===== config.mk =====
export PLATFORM = asap7
export DESIGN_NAME = fifo_wr_packer_flat
export DESIGN_NICKNAME = d
export VERILOG_FILES = /design/src/rtl/fifo_wr_packer_if.sv /design/src/rtl/fifo_wr_packer.sv /design/src/flat_wrapper.sv
export SDC_FILE = /design/constraint.sdc
export NUM_CORES = 1
export LEC_CHECK = 0
export BUFFER_PORTS_ARGS = -buffer_cell BUFx2_ASAP7_75t_R
export CELL_PAD_IN_SITES_DETAIL_PLACEMENT = 1
export CELL_PAD_IN_SITES_GLOBAL_PLACEMENT = 1
export CORE_ASPECT_RATIO = 1.75
export CORE_MARGIN = 1
export CORE_UTILIZATION = 40
export CORNER = BC
export DETAILED_ROUTE_END_ITERATION = 8
export PLACE_DENSITY = 0.83
export SLEW_MARGIN = 20
export SYNTH_ARGS = -nofsm -noshare
export SYNTH_HDL_FRONTEND = slang
export SYNTH_SLANG_ARGS = --single-unit

===== constraint.sdc =====
# times in ps, capacitances in fF
create_clock -name wr_clk -period 220 [get_ports wr_clk]
set_input_delay 44 -clock wr_clk [delete_from_list [all_inputs] [get_ports wr_clk]]
set_output_delay 44 -clock wr_clk [all_outputs]
set_load 3 [all_outputs]

===== src/rtl/fifo_wr_packer_if.sv =====
// Byte-stream input and FIFO write-port signals of the write-side packer.
// master is the packer's view; slave is the source/FIFO side.
interface fifo_wr_packer_if;
    logic [7:0]  s_data;
    logic        s_valid;
    logic        s_last;
    logic        s_ready;
    logic        fifo_wr_en;
    logic [15:0] fifo_din;
    logic        fifo_full;

    modport master (
        input  s_data, s_valid, s_last, fifo_full,
        output s_ready, fifo_wr_en, fifo_din
    );

    modport slave (
        output s_data, s_valid, s_last, fifo_full,
        input  s_ready, fifo_wr_en, fifo_din
    );
endinterface


===== src/rtl/fifo_wr_packer.sv =====
// Packs an 8-bit byte stream into 16-bit FIFO words, pads odd packets and
// optionally appends a {tag, length} trailer word after every packet.
//
//   state | meaning
//   S_LO  | waiting for the high byte of a word
//   S_HI  | waiting for the low byte of a word
//   S_WR  | data word pending for the FIFO
//   S_TRL | trailer word pending for the FIFO
module fifo_wr_packer #(
    parameter logic [7:0] PAD_BYTE    = 8'h00,
    parameter bit         TRAILER_EN  = 1'b1,
    parameter logic [7:0] TRAILER_TAG = 8'hA5,
    parameter int         CNT_WIDTH   = 16
) (
    input  logic                 wr_clk,
    input  logic                 rst_n,
    fifo_wr_packer_if.master     bus,
    output logic [CNT_WIDTH-1:0] pkt_cnt,
    output logic                 busy
);

    typedef enum logic [1:0] {S_LO, S_HI, S_WR, S_TRL} state_t;

    state_t               state_q, state_d;
    logic [15:0]          word_q, word_d;
    logic [15:0]          din_q;
    logic                 last_q, last_d;
    logic [7:0]           len_q, len_d;
    logic                 gap_q;
    logic [CNT_WIDTH-1:0] cnt_d;
    logic                 xfer;

    assign bus.s_ready    = rst_n & ((state_q == S_LO) | (state_q == S_HI));
    assign xfer           = bus.s_valid & bus.s_ready;
    // gap_q forbids back-to-back writes, absorbing the stale full flag
    assign bus.fifo_wr_en = ((state_q == S_WR) | (state_q == S_TRL)) & ~bus.fifo_full & ~gap_q;
    assign busy           = (state_q != S_LO) | (len_q != 8'd0);

    always_comb begin
        bus.fifo_din = din_q;
        case (state_q)
            S_WR:    bus.fifo_din = word_q;
            S_TRL:   bus.fifo_din = {TRAILER_TAG, len_q};
            default: bus.fifo_din = din_q;
        endcase
    end

    always_comb begin
        state_d = state_q;
        word_d  = word_q;
        last_d  = last_q;
        len_d   = len_q;
        cnt_d   = pkt_cnt;
        case (state_q)
            S_LO: begin
                if (xfer) begin
                    word_d[15:8] = bus.s_data;
                    len_d        = len_q + 8'd1;
                    if (bus.s_last) begin
                        word_d[7:0] = PAD_BYTE;
                        last_d      = 1'b1;
                        state_d     = S_WR;
                    end else begin
                        state_d = S_HI;
                    end
                end
            end
            S_HI: begin
                if (xfer) begin
                    word_d[7:0] = bus.s_data;
                    len_d       = len_q + 8'd1;
                    last_d      = bus.s_last;
                    state_d     = S_WR;
                end
            end
            S_WR: begin
                if (bus.fifo_wr_en) begin
                    if (!last_q) begin
                        state_d = S_LO;
                    end else if (TRAILER_EN) begin
                        state_d = S_TRL;
                    end else begin
                        cnt_d   = pkt_cnt + CNT_WIDTH'(1);
                        len_d   = 8'd0;
                        last_d  = 1'b0;
                        state_d = S_LO;
                    end
                end
            end
            S_TRL: begin
                if (bus.fifo_wr_en) begin
                    cnt_d   = pkt_cnt + CNT_WIDTH'(1);
                    len_d   = 8'd0;
                    last_d  = 1'b0;
                    state_d = S_LO;
                end
            end
            default: state_d = S_LO;
        endcase
    end

    always_ff @(posedge wr_clk or negedge rst_n) begin
        if (!rst_n) begin
            state_q <= S_LO;
            word_q  <= 16'd0;
            din_q   <= 16'd0;
            last_q  <= 1'b0;
            len_q   <= 8'd0;
            gap_q   <= 1'b0;
            pkt_cnt <= '0;
        end else begin
            state_q <= state_d;
            word_q  <= word_d;
            din_q   <= bus.fifo_din;
            last_q  <= last_d;
            len_q   <= len_d;
            gap_q   <= bus.fifo_wr_en;
            pkt_cnt <= cnt_d;
        end
    end

endmodule

===== src/flat_wrapper.sv =====
// flat-port wrapper written by rule: the top's interface ports become plain ports
module fifo_wr_packer_flat 
#(
    parameter logic [7:0] PAD_BYTE    = 8'h00,
    parameter bit         TRAILER_EN  = 1'b1,
    parameter logic [7:0] TRAILER_TAG = 8'hA5,
    parameter int         CNT_WIDTH   = 16
)
  (wr_clk, rst_n, pkt_cnt, busy, bus_s_data, bus_s_valid, bus_s_last, bus_fifo_full, bus_s_ready, bus_fifo_wr_en, bus_fifo_din);
  fifo_wr_packer_if bus_i ();
  input  logic wr_clk;
  input  logic rst_n;
  output logic [CNT_WIDTH-1:0] pkt_cnt;
  output logic busy;
  input wire logic [$bits(bus_i.s_data)-1:0] bus_s_data;
  input wire logic [$bits(bus_i.s_valid)-1:0] bus_s_valid;
  input wire logic [$bits(bus_i.s_last)-1:0] bus_s_last;
  input wire logic [$bits(bus_i.fifo_full)-1:0] bus_fifo_full;
  output wire logic [$bits(bus_i.s_ready)-1:0] bus_s_ready;
  output wire logic [$bits(bus_i.fifo_wr_en)-1:0] bus_fifo_wr_en;
  output wire logic [$bits(bus_i.fifo_din)-1:0] bus_fifo_din;
  assign bus_i.s_data = bus_s_data;
  assign bus_i.s_valid = bus_s_valid;
  assign bus_i.s_last = bus_s_last;
  assign bus_i.fifo_full = bus_fifo_full;
  assign bus_s_ready = bus_i.s_ready;
  assign bus_fifo_wr_en = bus_i.fifo_wr_en;
  assign bus_fifo_din = bus_i.fifo_din;
  fifo_wr_packer #(.PAD_BYTE(PAD_BYTE), .TRAILER_EN(TRAILER_EN), .TRAILER_TAG(TRAILER_TAG), .CNT_WIDTH(CNT_WIDTH)) u_core (.wr_clk(wr_clk), .rst_n(rst_n), .bus(bus_i), .pkt_cnt(pkt_cnt), .busy(busy));
endmodule

===== asap7_excerpts/config.mk =====
# Some lines of asap7/config.mk
# A value set with ?= is a default, which the design's own settings replace.
export DONT_USE_CELLS          = *x1p*_ASAP7* *xp*_ASAP7*
export DONT_USE_CELLS          += SDF* ICG*
export MIN_ROUTING_LAYER       ?= M2
export MIN_CLK_ROUTING_LAYER   ?= M4
export MAX_ROUTING_LAYER       ?= M7

===== asap7_excerpts/tech.lef =====
# Some lines of asap7/lef/asap7_tech_1x_201209.lef
LAYER M1
  TYPE ROUTING ;
  DIRECTION VERTICAL ;
  PITCH 0.036 ;
  WIDTH 0.018 ;
END M1
LAYER M2
  TYPE ROUTING ;
  DIRECTION HORIZONTAL ;
  WIDTH 0.018 ;
  PITCH 0.045 0.036 ;
END M2
LAYER M3
  TYPE ROUTING ;
  DIRECTION VERTICAL ;
  PITCH 0.036 ;
  WIDTH 0.018 ;
END M3
LAYER M4
  TYPE ROUTING ;
  DIRECTION HORIZONTAL ;
  PITCH 0.048 ;
  WIDTH 0.024 ;
END M4
LAYER M5
  TYPE ROUTING ;
  DIRECTION VERTICAL ;
  PITCH 0.048 ;
  WIDTH 0.024 ;
END M5
LAYER M6
  TYPE ROUTING ;
  DIRECTION HORIZONTAL ;
  PITCH 0.064 ;
  WIDTH 0.032 ;
END M6
LAYER M7
  TYPE ROUTING ;
  DIRECTION VERTICAL ;
  PITCH 0.064 ;
  WIDTH 0.032 ;
  TYPE ROUTING ;
  DIRECTION VERTICAL ;
END M7
# Some lines of asap7/lef/asap7sc7p5t_28_R_1x_220121a.lef
SITE asap7sc7p5t
  CLASS CORE ;
  SIZE 0.054 BY 0.270 ;
END asap7sc7p5t

===== asap7_excerpts/setRC.tcl =====
# Some lines of asap7/setRC.tcl
# kohm/um and fF/um, for estimates until the routed wires are extracted.
set_layer_rc -layer M2 -resistance 4.62311E-02 -capacitance 1.84542E-01
set_layer_rc -layer M3 -resistance 3.63251E-02 -capacitance 1.53955E-01
set_layer_rc -layer M4 -resistance 2.03083E-02 -capacitance 1.89434E-01
set_layer_rc -layer M5 -resistance 1.93005E-02 -capacitance 1.71593E-01
set_layer_rc -layer M6 -resistance 1.18619E-02 -capacitance 1.76146E-01
set_layer_rc -layer M7 -resistance 1.25311E-02 -capacitance 1.47030E-01
set_wire_rc -signal -resistance 3.23151E-02 -capacitance 1.73323E-01
set_wire_rc -clock -resistance 5.13971E-02 -capacitance 1.44549E-01

===== asap7_excerpts/cells.lib =====
/* An excerpt, not the whole library; the values are those that the flow read. It holds, for a
   selection of cell families, the type with the most total area after synthesis of the first run.
   It also covers part of the worst setup path after layout of the first run. Some of that path's
   arcs have their delay table, with only the index points near the path's slews and loads. Where
   several tables fit an arc's edges, the slowest sets its delay; tables that set no delay on this
   path are left out. Units and nominal conditions, the same in each file, are given once.
   Everything else is left out. */
/* asap7/lib/NLDM/asap7sc7p5t_AO_RVT_FF_nldm_211120.lib.gz */
library (asap7sc7p5t_AO_RVT_FF_nldm_211120) {
  delay_model : table_lookup;
  capacitive_load_unit (1,ff);
  leakage_power_unit : "1pW";
  time_unit : "1ps";
  voltage_unit : "1V";
  nom_temperature : 0;
  nom_voltage : 0.77;
  operating_conditions (PVT_0P77V_0C) {
    process : 1;
    temperature : 0;
    voltage : 0.77;
  }
  lu_table_template (delay_template_7x7_x1) {
    variable_1 : input_net_transition;
    variable_2 : total_output_net_capacitance;
  }
  cell (AO21x1_ASAP7_75t_R) {
    area : 0.08748;
    leakage_power () {
      value : 82.0151;
    }
    pin (Y) {
      direction : output;
      function : "(A1 * A2) + (B)";
      max_capacitance : 46.08;
      timing () {
        related_pin : "B";
        timing_sense : positive_unate;
        timing_type : combinational;
        when : "(!A1 * A2)";
        cell_fall (delay_template_7x7_x1) {
          index_1 ("5, 10");
          index_2 ("0.72, 1.44, 2.88");
          values ( \
            "14.9859, 17.1689, 20.9613", \
            "16.1007, 18.2854, 22.0666" \
          );
        }
      }
    }
    pin (A1) {
      direction : input;
      capacitance : 0.620008;
    }
    pin (A2) {
      direction : input;
      capacitance : 0.634173;
    }
    pin (B) {
      direction : input;
      capacitance : 0.634463;
    }
  }
}
/* asap7/lib/NLDM/asap7sc7p5t_INVBUF_RVT_FF_nldm_220122.lib.gz */
library (asap7sc7p5t_INVBUF_RVT_FF_nldm_211120) {
  lu_table_template (delay_template_7x7_x1) {
    variable_1 : input_net_transition;
    variable_2 : total_output_net_capacitance;
  }
  cell (BUFx12f_ASAP7_75t_R) {
    area : 0.26244;
    pin (Y) {
      direction : output;
      function : "A";
      max_capacitance : 368.64;
      timing () {
        related_pin : "A";
        timing_sense : positive_unate;
        timing_type : combinational;
        cell_rise (delay_template_7x7_x1) {
          index_1 ("10, 20");
          index_2 ("5.76, 11.52");
          values ( \
            "13.2901, 15.1454", \
            "15.7783, 17.655" \
          );
        }
      }
    }
    pin (A) {
      direction : input;
      capacitance : 2.60175;
    }
  }
  cell (BUFx3_ASAP7_75t_R) {
    area : 0.08748;
    pin (Y) {
      direction : output;
      function : "A";
      max_capacitance : 92.16;
      timing () {
        related_pin : "A";
        timing_sense : positive_unate;
        timing_type : combinational;
        cell_fall (delay_template_7x7_x1) {
          index_1 ("5, 10, 20, 40");
          index_2 ("2.88, 5.76");
          values ( \
            "13.7857, 16.5021", \
            "15.4008, 18.1104", \
            "18.4813, 21.196", \
            "23.1935, 26.0286" \
          );
        }
      }
    }
    pin (A) {
      direction : input;
      capacitance : 0.693513;
    }
  }
  cell (BUFx6f_ASAP7_75t_R) {
    area : 0.1458;
    pin (Y) {
      direction : output;
      function : "A";
      max_capacitance : 184.32;
      timing () {
        related_pin : "A";
        timing_sense : positive_unate;
        timing_type : combinational;
        cell_rise (delay_template_7x7_x1) {
          index_1 ("5, 10, 20, 40");
          index_2 ("5.76, 11.52");
          values ( \
            "12.8783, 15.8158", \
            "14.4453, 17.3573", \
            "17.0001, 19.9247", \
            "20.5212, 23.5191" \
          );
        }
      }
    }
    pin (A) {
      direction : input;
      capacitance : 1.33316;
    }
  }
  cell (INVx1_ASAP7_75t_R) {
    area : 0.04374;
    leakage_power () {
      value : 32.6162;
    }
    pin (Y) {
      direction : output;
      function : "!A";
      max_capacitance : 46.08;
    }
    pin (A) {
      direction : input;
      capacitance : 0.683716;
    }
  }
}
/* asap7/lib/NLDM/asap7sc7p5t_OA_RVT_FF_nldm_211120.lib.gz */
library (asap7sc7p5t_OA_RVT_FF_nldm_211120) {
  lu_table_template (delay_template_7x7_x1) {
    variable_1 : input_net_transition;
    variable_2 : total_output_net_capacitance;
  }
  cell (OA211x2_ASAP7_75t_R) {
    area : 0.11664;
    pin (Y) {
      direction : output;
      function : "(A1 * B * C) + (A2 * B * C)";
      max_capacitance : 92.16;
      timing () {
        related_pin : "B";
        timing_sense : positive_unate;
        timing_type : combinational;
        when : "(A1 * A2 * C)";
        cell_fall (delay_template_7x7_x1) {
          index_1 ("10, 20");
          index_2 ("1.44, 2.88");
          values ( \
            "27.1545, 30.0301", \
            "30.2822, 33.1619" \
          );
        }
      }
    }
    pin (A1) {
      direction : input;
      capacitance : 0.541166;
    }
    pin (A2) {
      direction : input;
      capacitance : 0.570419;
    }
    pin (B) {
      direction : input;
      capacitance : 0.437017;
    }
    pin (C) {
      direction : input;
      capacitance : 0.447261;
    }
  }
}
/* asap7/lib/NLDM/asap7sc7p5t_SIMPLE_RVT_FF_nldm_211120.lib.gz */
library (asap7sc7p5t_SIMPLE_RVT_FF_nldm_250407) {
  lu_table_template (delay_template_7x7) {
    variable_1 : input_net_transition;
    variable_2 : total_output_net_capacitance;
  }
  cell (NAND2x1_ASAP7_75t_R) {
    area : 0.08748;
    pin (Y) {
      direction : output;
      function : "(!A) + (!B)";
      max_capacitance : 46.08;
      timing () {
        related_pin : "B";
        timing_sense : negative_unate;
        timing_type : combinational;
        cell_fall (delay_template_7x7) {
          index_1 ("10, 20");
          index_2 ("0.72, 1.44, 2.88");
          values ( \
            "6.2146, 8.04685, 11.0664", \
            "7.52647, 9.95867, 13.8238" \
          );
        }
      }
    }
    pin (A) {
      direction : input;
      capacitance : 1.07898;
    }
    pin (B) {
      direction : input;
      capacitance : 1.08055;
    }
  }
  cell (XNOR2x2_ASAP7_75t_R) {
    area : 0.16038;
    cell_leakage_power : 154.365;
    leakage_power () {
      value : 154.365;
    }
    pin (Y) {
      direction : output;
      function : "(A * B) + (!A * !B)";
      max_capacitance : 92.16;
    }
    pin (A) {
      direction : input;
      capacitance : 1.08224;
    }
    pin (B) {
      direction : input;
      capacitance : 1.01434;
    }
  }
}
/* asap7/lib/NLDM/asap7sc7p5t_SEQ_RVT_FF_nldm_220123.lib */
library (asap7sc7p5t_SEQ_RVT_FF_nldm_220123) {
  lu_table_template (delay_template_7x7) {
    variable_1 : input_net_transition;
    variable_2 : total_output_net_capacitance;
  }
  cell (DFFASRHQNx1_ASAP7_75t_R) {
    area : 0.37908;
    leakage_power () {
      value : 190.671;
    }
    pin (QN) {
      direction : output;
      function : "IQN";
      max_capacitance : 46.08;
      timing () {
        related_pin : "CLK";
        timing_sense : non_unate;
        timing_type : rising_edge;
        cell_rise (delay_template_7x7) {
          index_1 ("10, 20");
          index_2 ("0.72, 1.44, 2.88");
          values ( \
            "38.459, 42.001, 47.8334", \
            "41.1668, 44.7092, 50.5411" \
          );
        }
      }
    }
    pin (CLK) {
      direction : input;
      capacitance : 0.503152;
    }
    pin (D) {
      direction : input;
      capacitance : 0.623429;
    }
    pin (RESETN) {
      direction : input;
      capacitance : 0.802909;
    }
    pin (SETN) {
      direction : input;
      capacitance : 1.16446;
    }
    ff (IQN,IQNN) {
      clear : "!SETN";
      clocked_on : "CLK";
      next_state : "!D";
      preset : "!RESETN";
    }
  }
}

; The excerpt's cells in the synthesized netlist of the first run
[synth_cells_by_type]
columns = cell_type, n, area_um2
row1 = DFFASRHQNx1, 60, 22.745
row2 = AO21x1, 28, 2.449
row3 = INVx1, 45, 1.968
row4 = XNOR2x2, 10, 1.604
row5 = NAND2x1, 11, 0.962
row6 = OA211x2, 8, 0.933
row7 = BUFx6f, 1, 0.146
row8 = BUFx3, 1, 0.087
row9 = types not in the excerpt (21), 108, 10.979
row10 = all cells, 272, 41.874

; Worst setup path after layout of the first run, arc by arc
; Loads are pin plus wire capacitance. Wire resistance can move a delay away from a plain table lookup.
[layout_launch]
path_type = flip-flop to output port
launch_clock_arrival_ps = 44.4
[layout_arcs]
columns = cell_type, arc, edge_in_out, wire_delay_in_ps, input_transition_ps, fanout, load_fF, arc_delay_ps
row1 = DFFASRHQNx1, CLK->QN, rise->rise, 0.0, 15.4, 1, 1.38, 43.1
row2 = BUFx6f, A->Y, rise->rise, 0.1, 17.8, 5, 8.70, 17.1
row3 = BUFx12f, A->Y, rise->rise, 1.5, 14.1, 6, 8.96, 14.9
row4 = NAND2x1, B->Y, rise->fall, 1.2, 10.2, 1, 1.30, 7.7
row5 = OA211x2, B->Y, fall->fall, 0.2, 10.7, 1, 0.81, 26.1
row6 = AO21x1, B->Y, fall->fall, 0.1, 9.5, 2, 1.55, 18.4
row7 = BUFx3, A->Y, fall->fall, 0.1, 11.4, 1, 3.31, 16.0
[layout_path_end]
t_arrival_ps = 191.4
required_ps = 176.0
path_slack_ps = -15.4

==> results of run 1 <==
## per-layer routing
layer / vias to the layer above / wire (um) / global-route usage (%)
M7: - / 0 / 0
M6: 0 / 0 / 0
M5: 0 / 33 / 3.04
M4: 41 / 41 / 1.90
M3: 134 / 563 / 19.1
M2: 1605 / 270 / 13.1
M1: 1092 / - / -
## per-stage QoR
step | TNS, ps | worst slack [ps] | instances | hold slack [ps]
3_3_place_gp | 0 | 18.7 | 474 | 36.5
3_5_place_dp | 0 | 16.4 | 474 | 36.9
4_1_cts | -185 | -15.3 | 503 | 10.1
6_report | -132 | -15.4 | 505 | 11.6
2_1_floorplan | 0 | 23.1 | 331 | 27.1
5_1_grt | -258 | -22.4 | 505 | 8.78
## worst max-delay path: cells and delay by family, from the launching register on
family,cells,cell delay [ps]
DFF,1,43
and+or+nand+nor,1,8
buffers and inverters,3,48
AOI/OAI and AO/OA,2,45
## synth_stat cells
| master | instances | share of area [%] |
|---|---|---|
| AND2x2 | 11 | 2.3 |
| AND3x1 | 18 | 3.8 |
| AND4x1 | 4 | 0.97 |
| AO21x1 | 28 | 5.8 |
| AO221x1 | 1 | 0.35 |
| AO32x1 | 1 | 0.28 |
| AOI21x1 | 5 | 1.4 |
| BUFx2 | 10 | 1.7 |
| BUFx3 | 1 | 0.21 |
| BUFx6f | 1 | 0.35 |
| DFFASRHQNx1 | 60 | 54 |
| INVx1 | 45 | 4.7 |
| NAND2x1 | 11 | 2.3 |
| NAND3x1 | 1 | 0.38 |
| NOR2x1 | 9 | 1.9 |
| OA211x2 | 8 | 2.2 |
| OA21x2 | 3 | 0.73 |
| OAI21x1 | 6 | 1.7 |
| OR2x2 | 1 | 0.21 |
| OR3x1 | 10 | 2.1 |
| OR3x2 | 1 | 0.24 |
| OR3x4 | 4 | 1.3 |
| OR4x1 | 8 | 1.9 |
| OR4x2 | 2 | 0.56 |
| OR5x1 | 4 | 1.1 |
| OR5x2 | 1 | 0.31 |
| TIEHIx1 | 1 | 0.10 |
| XNOR2x1 | 7 | 2.9 |
| XNOR2x2 | 10 | 3.8 |
## power groups by stage
stage                     clock network, uW  registers [uW]  logic, uW
final                                   349             726       1060
after detailed placement                  0             743        869
after CTS                               353             725       1050
after global placement                    0             738        860
after global routing                    367             735       1100
after floorplan                           0             715        660
## worst paths after layout
| check | start | endpoint | cells after the start |
|---|---|---|---|
| max reg2reg | u_core.state_q[1] | u_core.pkt_cnt[4] | 6 |
| max in group asynchronous | rst_n | u_core.pkt_cnt[10] | 2 |
| max | u_core.state_q[0] | bus_fifo_din[6] | 6 |
| min | bus_s_data[7] | u_core.word_q[15] | 2 |
| min in group asynchronous | rst_n | u_core.state_q[0] | 2 |
| min reg2reg | u_core.din_q[14] | u_core.din_q[14] | 1 |
## cell type report
class                           instances  share of cell area (%)
Timing Repair Buffer                   73                    12.2
Inverter                               45                    3.64
Multi-Input combinational cell        154                    29.7
Clock buffer                           15                    3.40
Tap cell                               98                    5.17
Tie cell                               60                    4.75
Sequential cell                        60                    41.1
## registers in the layout, summed over array words and instances, names as in the netlist
signal and count:
u_core.pkt_cnt 16, u_core.state_q 2, u_core.gap_q 1, u_core.last_q 1, u_core.word_q 16, u_core.din_q 16, u_core.len_q 8
## logic make-up after synthesis
group / after synthesis
compound gates: 52
xor+xnor: 17
buf+inv: 57
flops: 60
other cells: 1
simple gates: 85
## repair_timing
action	4_1_cts	5_1_grt
setup buffers	11	4
pin swaps	4	3
gates resized for setup	37	5
cloned	3	0
hold buffers	0	0
setup endpoints to repair	18	19
==> flow_summary_export.csv, run 1 <==
group,metric,value,unit
synthesis,avgSynthCellArea,0.154,um^2
worst_setup_path,reg2reg_slack,3,ps
pwr,p_int,1340,uW
floorplanning,ioPinCount,48,
synthesis,ys_types,29,
clock_tree,clock-root-buffer,"BUFx4",
clock_tree,clk_latency,46,ps
synthesis,synthSimpleGateAreaFrac,19.3,%
synthesis,yosysSeqAreaShare,54.3,%
cells_and_area,regArea,22.7,um^2
timing,max_slew_margin,62.3,%
timing,hold_viol,0,
placement,place_area,50.8,um^2
synthesis,synth_comb_area_leader,"simple AND/OR/NAND/NOR gates",
clock_tree,clock-sinks,60,
detailed_routing,routed-via-count,2872,
timing,fin_ws,-15.4,ps
pwr,combPwrFrac,49.5,%
synthesis,synth_seq_cells,60,
worst_setup_path,path_cells,"BUFx6f, BUFx12f, NAND2x1, OA211x2, AO21x1, BUFx3",
detailed_routing,drc,0,
timing,period_needed,235,ps
synthesis,ys_warn_count,1,
floorplanning,row_count,49,
cells_and_area,area_delta_synth_final,32.1,%
clock_tree,clkTransAtPathRegs,15,ps
cells_and_area,finalCoreUtilization,54.5,%
timing,rsz0062_at_grt,"yes",
synthesis,synth_fa_ha_area_share,0,%
cells_and_area,fin_area,55.3,um^2
run,drv_cap,0,
cells_and_area,fillerInstances,711,
worst_setup_path,slowest_delay,43,ps
placement,place_congestion,0.513,
min_path,hp-class,"in -> reg",
detailed_routing,wl_per_cell,1.80,um
clock_tree,cts_max_level,3,
worst_setup_path,cp.required,176,ps
synthesis,synth-compound-area-share,12.5,%
status,violations,"negative setup slack",
pwr,switching_share,36.9,%
status,status,"complete, but fails checks",
pwr,peakVddDrop,6.70,mV
worst_setup_path,worst-setup-path-type,"reg -> out",
pwr,pwr_density_cell,38500,nW/um^2
grt,grt_max_degree,53,
timing,max_freq,4250,MHz
floorplanning,core,101,um^2
detailed_routing,wirelength,909,um
detailed_routing,drtPass1Iterations,3,
pwr,power_switching,787,uW
floorplanning,dieArea,151,um^2
grt,grt-ovfl-total,0,
grt,grt_pass1_wl,1470,um
synthesis,synth_xor_xnor_area_share,6.75,%
cells_and_area,fin_nets,416,
timing,worst_pin_slew,121,ps
timing,finalCritPeriodShare,107,%
detailed_routing,first_iter_violations,32,
floorplanning,fp.dieH,15.5,um
placement,port_buffers,47,
clock_tree,cts_made_buffers,9,
worst_setup_path,start_kind,"flop",
worst_setup_path,worst_ep_arrival_time,191,ps
grt,grt_use_total,7.74,%
grt,first_global_vias,2953,
timing,finClkSkew,3.59,ps
worst_setup_path,end_kind,"primary output",
detailed_routing,avgViaCountPerCell,5.69,
synthesis,syn_area,41.9,um^2
cells_and_area,multi_input_area,16.4,um^2
worst_setup_path,critical_path.max_fanout,6,
clock_tree,clockBufferDepth,2,
cells_and_area,mostFrequentLayoutCells,"DFFASRHQNx1 (60), TIEHIx1 (60), INVx1 (43)",
floorplanning,die_w,9.73,um
pwr,finalPower,2130,uW
placement,hpwl,665,um
pwr,pwr-share-seq,34.1,%
timing,slew_violations,0,
worst_setup_path,cp_slowest_cell,"DFFASRHQNx1",
detailed_routing,antenna_left,0,
pwr,clkPwrFrac,16.4,%
synthesis,netlist_instances,272,
timing,finalSetupViolations,14,
clock_tree,cts_tree,"done",
pwr,leakage,0.0275,uW
cells_and_area,antennaDiodeCount,0,
floorplanning,initial_core_util,41.3,%
cells_and_area,drive_gt1_share,32.9,%
Power figures use the tool's default switching activity.
==> run 2: changes to the inputs <==
Settings changed: CELL_PAD_IN_SITES_DETAIL_PLACEMENT 1 to unset, CELL_PAD_IN_SITES_GLOBAL_PLACEMENT 1 to unset, PLACE_DENSITY 0.83 to 0.72.
==> run 2 against run 1 <==
  * Critical path depth unchanged
  * Via count down 0.56%
  * First-iteration DRC count down 25%
  * Wire length down 9.2%
  * The run still ends with negative setup slack unresolved
  * Final area down 1.5%
  * Die area unchanged
  * Sequential share of layout area up 0.61 points
==> flow_summary_export.csv, run 2 (same netlist as run 1, synthesis figures left out) <==
group,metric,value,unit
cells_and_area,fin_area,54.5,um^2
placement,hpwl,618,um
clock_tree,cts_made_buffers,9,
detailed_routing,wl_per_cell,1.64,um
timing,setup_tns,-235,ps
timing,period_needed,239,ps
worst_setup_path,cpLargestDelayFamily,"buffers and inverters",
placement,preCtsSetupSlack,19.5,ps
cells_and_area,antennaDiodeCount,0,
floorplanning,core,101,um^2
run,drv_cap,0,
floorplanning,dieArea,151,um^2
worst_setup_path,end_kind,"primary output",
detailed_routing,routed-via-count,2856,
clock_tree,clock-sinks,60,
timing,hold_viol,0,
timing,finalCritPeriodShare,109,%
timing,max_slew_margin,63.9,%
detailed_routing,wirelength,825,um
worst_setup_path,slowest_delay,46,ps
cells_and_area,fin_nets,413,
grt,first_global_vias,2775,
detailed_routing,first_iter_violations,24,
clock_tree,clk_latency,46,ps
worst_setup_path,worst-setup-path-type,"reg -> out",
floorplanning,die_w,9.73,um
clock_tree,clkTransAtPathRegs,16,ps
timing,worst_pin_slew,115,ps
grt,grt_max_degree,47,
placement,port_buffers,47,
cells_and_area,fillerInstances,543,
placement,place_area,50.9,um^2
detailed_routing,antenna_left,0,
timing,finalSetupViolations,18,
worst_setup_path,worst_ep_arrival_time,195,ps
floorplanning,initial_core_util,41.3,%
pwr,pwr_density_cell,38100,nW/um^2
clock_tree,cts_max_level,3,
worst_setup_path,cp.required,176,ps
worst_setup_path,critical_path.max_fanout,6,
detailed_routing,drc,0,
floorplanning,row_count,49,
cells_and_area,reg_top3,"u_core.din_q x16, u_core.pkt_cnt x16, u_core.word_q x16",
cells_and_area,area_delta_synth_final,30.2,%
min_path,hp-class,"in -> reg",
worst_setup_path,cp_slowest_cell,"DFFASRHQNx1",
timing,slew_violations,0,
timing,fin_ws,-19.2,ps
timing,finClkSkew,2.46,ps
placement,place_congestion,0.516,
cells_and_area,regArea,22.7,um^2
cells_and_area,mostFrequentLayoutCells,"DFFASRHQNx1 (60), TIEHIx1 (60), INVx1 (43)",
grt,grt_pass1_wl,1330,um
timing,max_freq,4180,MHz
grt,grt-ovfl-total,0,
cells_and_area,drive_gt1_share,31.9,%
clock_tree,clock-root-buffer,"BUFx4",
pwr,leakage,0.0265,uW
status,status,"complete, but fails checks",
clock_tree,cts_hold_buf,0,
cells_and_area,multi_input_area,16.2,um^2
floorplanning,ioPinCount,48,
floorplanning,fp.dieH,15.5,um
detailed_routing,avgViaCountPerCell,5.68,
worst_setup_path,crit_buf_inv,3,
timing,fin_hold_ws,9.76,ps
timing,rsz0062_at_grt,"yes",
pwr,peakVddDrop,6.92,mV
detailed_routing,drtPass1Iterations,4,
grt,grt_use_total,6.93,%
worst_setup_path,start_kind,"flop",
clock_tree,clockBufferDepth,2,
status,violations,"negative setup slack",
pwr,finalPower,2070,uW
worst_setup_path,path_cells,"BUFx6f, BUFx6f, NAND2x1, OA211x2, AO21x1, BUFx3",
clock_tree,cts_tree,"done",
worst_setup_path,crit_path_frequent_cell,"BUFx6f",
==> run 2: what timing repair did <==
action	4_1_cts	5_1_grt
setup buffers	3	5
pin swaps	1	3
cloned	2	1
gates resized for setup	12	17
endpoints found under the setup margin	18	19
==> run 2: where the power goes <==
group          total [uW]  internal, uW  switching [uW]
registers             723           601             122
clock network         362           209             153
logic                 989           491             498
==> run 2: metrics by stage <==
stage               utilization (%)  cells
floorplan                         -    331
global placement               50.2    476
detailed placement             50.2    476
CTS                            52.8    497
global route                   53.7    503
finish                         53.7    503
==> run 2: worst register-to-register path, stage by stage, from the launching register on <==
cell         delay [ps]
DFFASRHQNx1          53
BUFx3                20
BUFx2                18
BUFx3                15
NAND3x1              12
BUFx3                22
OR4x1                31
NAND2x1              10
AND3x1               19
==> run 2: final cells by class <==
| class | instances | share of cell area, % |
|---|---|---|
| clock buffer | 14 | 3.32 |
| clock inverter | 2 | 0.294 |
| inverter | 45 | 3.72 |
| multi-input combinational | 154 | 29.7 |
| sequential | 60 | 41.7 |
| tap | 98 | 5.24 |
| tie | 60 | 4.82 |
| timing repair buffer | 70 | 11.1 |
==> run 2: per-layer routing <==
metal | routed length (um) | share of wire [%] | vias to the layer above | global-route usage (%)
M2 | 263 | 32 | 1604 | 12.0
M6 | 0 | 0 | 0 | 0
M7 | 0 | 0 | - | 0
M5 | 26 | 3.2 | 0 | 2.58
M4 | 49 | 5.9 | 37 | 2.42
M1 | - | - | 1087 | -
M3 | 486 | 59 | 128 | 16.4
==> run 2: worst paths after layout <==
check / startpoint / to / slack, ps / cells after the start
hold / removal: bus_s_data[7] / u_core.word_q[15] / 10 / 2
max in group asynchronous: rst_n / u_core.din_q[4] / 157 / 2
min in group asynchronous: rst_n / u_core.state_q[1] / 16 / 2
hold reg to reg: u_core.din_q[12] / u_core.din_q[12] / 37 / 1
setup reg to reg: u_core.state_q[1] / u_core.len_q[3] / 5 / 8
setup / recovery: u_core.state_q[0] / bus_fifo_din[6] / -19 / 6
==> run 3: changes to the inputs <==
Settings changed: CTS_BUF_LIST set to BUFx8_ASAP7_75t_R.
==> run 3 against run 2 <==
  * Global-route usage hardly changed
  * Critical path type unchanged
  * Final area is 0.32% higher
  * Critical endpoint unchanged
  * Total power up 1.4%
  * The run still ends with negative setup slack unresolved
  * Combinational power fell by 0.4%
  * Clock power is 8.6% higher
==> flow_summary_export.csv, run 3 (same netlist as run 1, synthesis figures left out) <==
group,metric,value,unit
status,status,"complete, but fails checks",
status,violations,"negative setup slack",
cells_and_area,mostFrequentLayoutCells,"DFFASRHQNx1 (60), TIEHIx1 (60), INVx1 (44)",
clock_tree,clock-root-buffer,"BUFx8",
worst_setup_path,critical_path.max_fanout,6,
placement,dp_cells,476,
floorplanning,ioPinCount,48,
clock_tree,cts_tree,"done",
grt,use_m4,2.19,%
run,drv_cap,0,
timing,finalCritPeriodShare,106,%
detailed_routing,wl_per_cell,1.64,um
worst_setup_path,end_kind,"primary output",
floorplanning,initial_core_util,41.3,%
worst_setup_path,worst_ep_arrival_time,188,ps
cells_and_area,fillerInstances,547,
pwr,finalPower,2100,uW
timing,worst_pin_slew,116,ps
clock_tree,cts_made_buffers,9,
timing,finClkSkew,1.60,ps
grt,grt-ovfl-total,0,
grt,grt_max_degree,47,
clock_tree,cts_max_level,3,
timing,max_slew_margin,63.7,%
detailed_routing,routed-via-count,2827,
cells_and_area,reg_top3,"u_core.din_q x16, u_core.pkt_cnt x16, u_core.word_q x16",
cells_and_area,fin_cells,503,
cells_and_area,antennaDiodeCount,0,
cells_and_area,area_delta_synth_final,30.6,%
floorplanning,dieArea,151,um^2
worst_setup_path,reg2reg_slack,6,ps
floorplanning,die_w,9.73,um
grt,grt.busiest_layer,"M3",
detailed_routing,drc,0,
clock_tree,clkTransAtPathRegs,12,ps
pwr,leakage,0.0267,uW
floorplanning,row_count,49,
detailed_routing,wirelength,825,um
timing,max_freq,4310,MHz
floorplanning,fp.dieH,15.5,um
clock_tree,clk_latency,39,ps
pwr,pwr_density_cell,38500,nW/um^2
placement,port_buffers,47,
timing,finalSetupViolations,17,
worst_setup_path,worst-setup-path-type,"reg -> out",
placement,hpwl,618,um
cells_and_area,multi_input_area,16.2,um^2
timing,period_needed,232,ps
cells_and_area,fin_nets,413,
clock_tree,clock-sinks,60,
cells_and_area,regArea,22.7,um^2
detailed_routing,avgViaCountPerCell,5.62,
timing,rsz0062_at_grt,"yes",
min_path,hp-class,"in -> reg",
grt,grt_pass1_wl,1330,um
grt,grt_use_m3,16.3,%
cells_and_area,drive_gt1_share,31.6,%
placement,place_congestion,0.516,
detailed_routing,first_iter_violations,46,
grt,use_m2,12.1,%
pwr,peakVddDrop,8.20,mV
detailed_routing,antenna_left,0,
timing,hold_viol,0,
floorplanning,core,101,um^2
timing,slew_violations,0,
worst_setup_path,start_kind,"flop",
grt,grt_use_total,6.95,%
timing,fin_ws,-12.2,ps
clock_tree,clockBufferDepth,2,
clock_tree,cts_hold_buf,0,
worst_setup_path,cp.required,176,ps
detailed_routing,drtPass1Iterations,4,
grt,first_global_vias,2793,
run 3: cell count changes in the layout (fill, tap and decap cells not counted):
cell    before  now
BUFx4        9    0
BUFx8        2   11
BUFx12       2    0
BUFx2       35   33
BUFx3       28   30
INVx2        0    2
AND2x2      10   11
AND2x4       1    0
BUFx6f       7    6
INVx1       43   44
run 3: timing repair:
item / in CTS / in global routing
resized for setup: 12 / 17
cloned: 2 / 1
endpoints found under the setup margin: 18 / 18
pin swaps: 1 / 3
endpoints found under the hold margin: 0 / 0
setup buffers: 3 / 5
run 3: where the power goes:
part	switching [uW]	internal [uW]	total, uW	leakage [uW]
clock network	159	233	393	0.00187
logic	497	487	985	0.0180
registers	122	603	726	0.00678
run 3: final timing paths:
path / startpoint / end / cells past startpoint
worst max register to register: u_core.state_q[1] / u_core.len_q[3] / 8
worst min-delay path: bus_s_data[7] / u_core.word_q[15] / 2
max in group asynchronous: rst_n / u_core.din_q[3] / 2
worst max-delay path: u_core.state_q[0] / bus_fifo_din[6] / 6
worst min register to register: u_core.din_q[12] / u_core.din_q[12] / 1
min in group asynchronous: rst_n / u_core.state_q[0] / 2
run 3: layout make-up:
| type | count | share of cell area (%) |
|---|---|---|
| clock inverter | 5 | 0.587 |
| tie | 60 | 4.80 |
| clock buffer | 11 | 3.52 |
| tap | 98 | 5.23 |
| sequential | 60 | 41.6 |
| timing repair buffer | 70 | 11.0 |
| inverter | 45 | 3.71 |
| multi-input combinational | 154 | 29.5 |
run 3: layer usage:
| layer | vias up | wire length (um) |
|---|---|---|
| M1 | 1087 | - |
| M2 | 1569 | 260 |
| M3 | 134 | 486 |
| M4 | 37 | 50 |
| M5 | 0 | 28 |
| M6 | 0 | 0 |
| M7 | - | 0 |
run 3: per-stage QoR:
stage	hold slack (ps)	cell area [um^2]	setup WS [ps]	setup TNS [ps]	util, %
floorplan	27.1	44.5	23.1	0	-
global route	15.7	54.7	-17.0	-195	53.9
CTS	16.7	53.8	-12.4	-148	53.0
finish	16.9	54.7	-12.2	-100	53.9
detailed placement	36.8	50.9	19.5	0	50.2
global placement	36.6	50.9	21.2	0	50.2
run 3: critical path, stage by stage (launching register included):
cell and delay, ps:
DFFASRHQNx1 45, BUFx6f 18, BUFx6f 15, NAND2x1 8
OA211x2 26, AO21x1 18, BUFx3 16
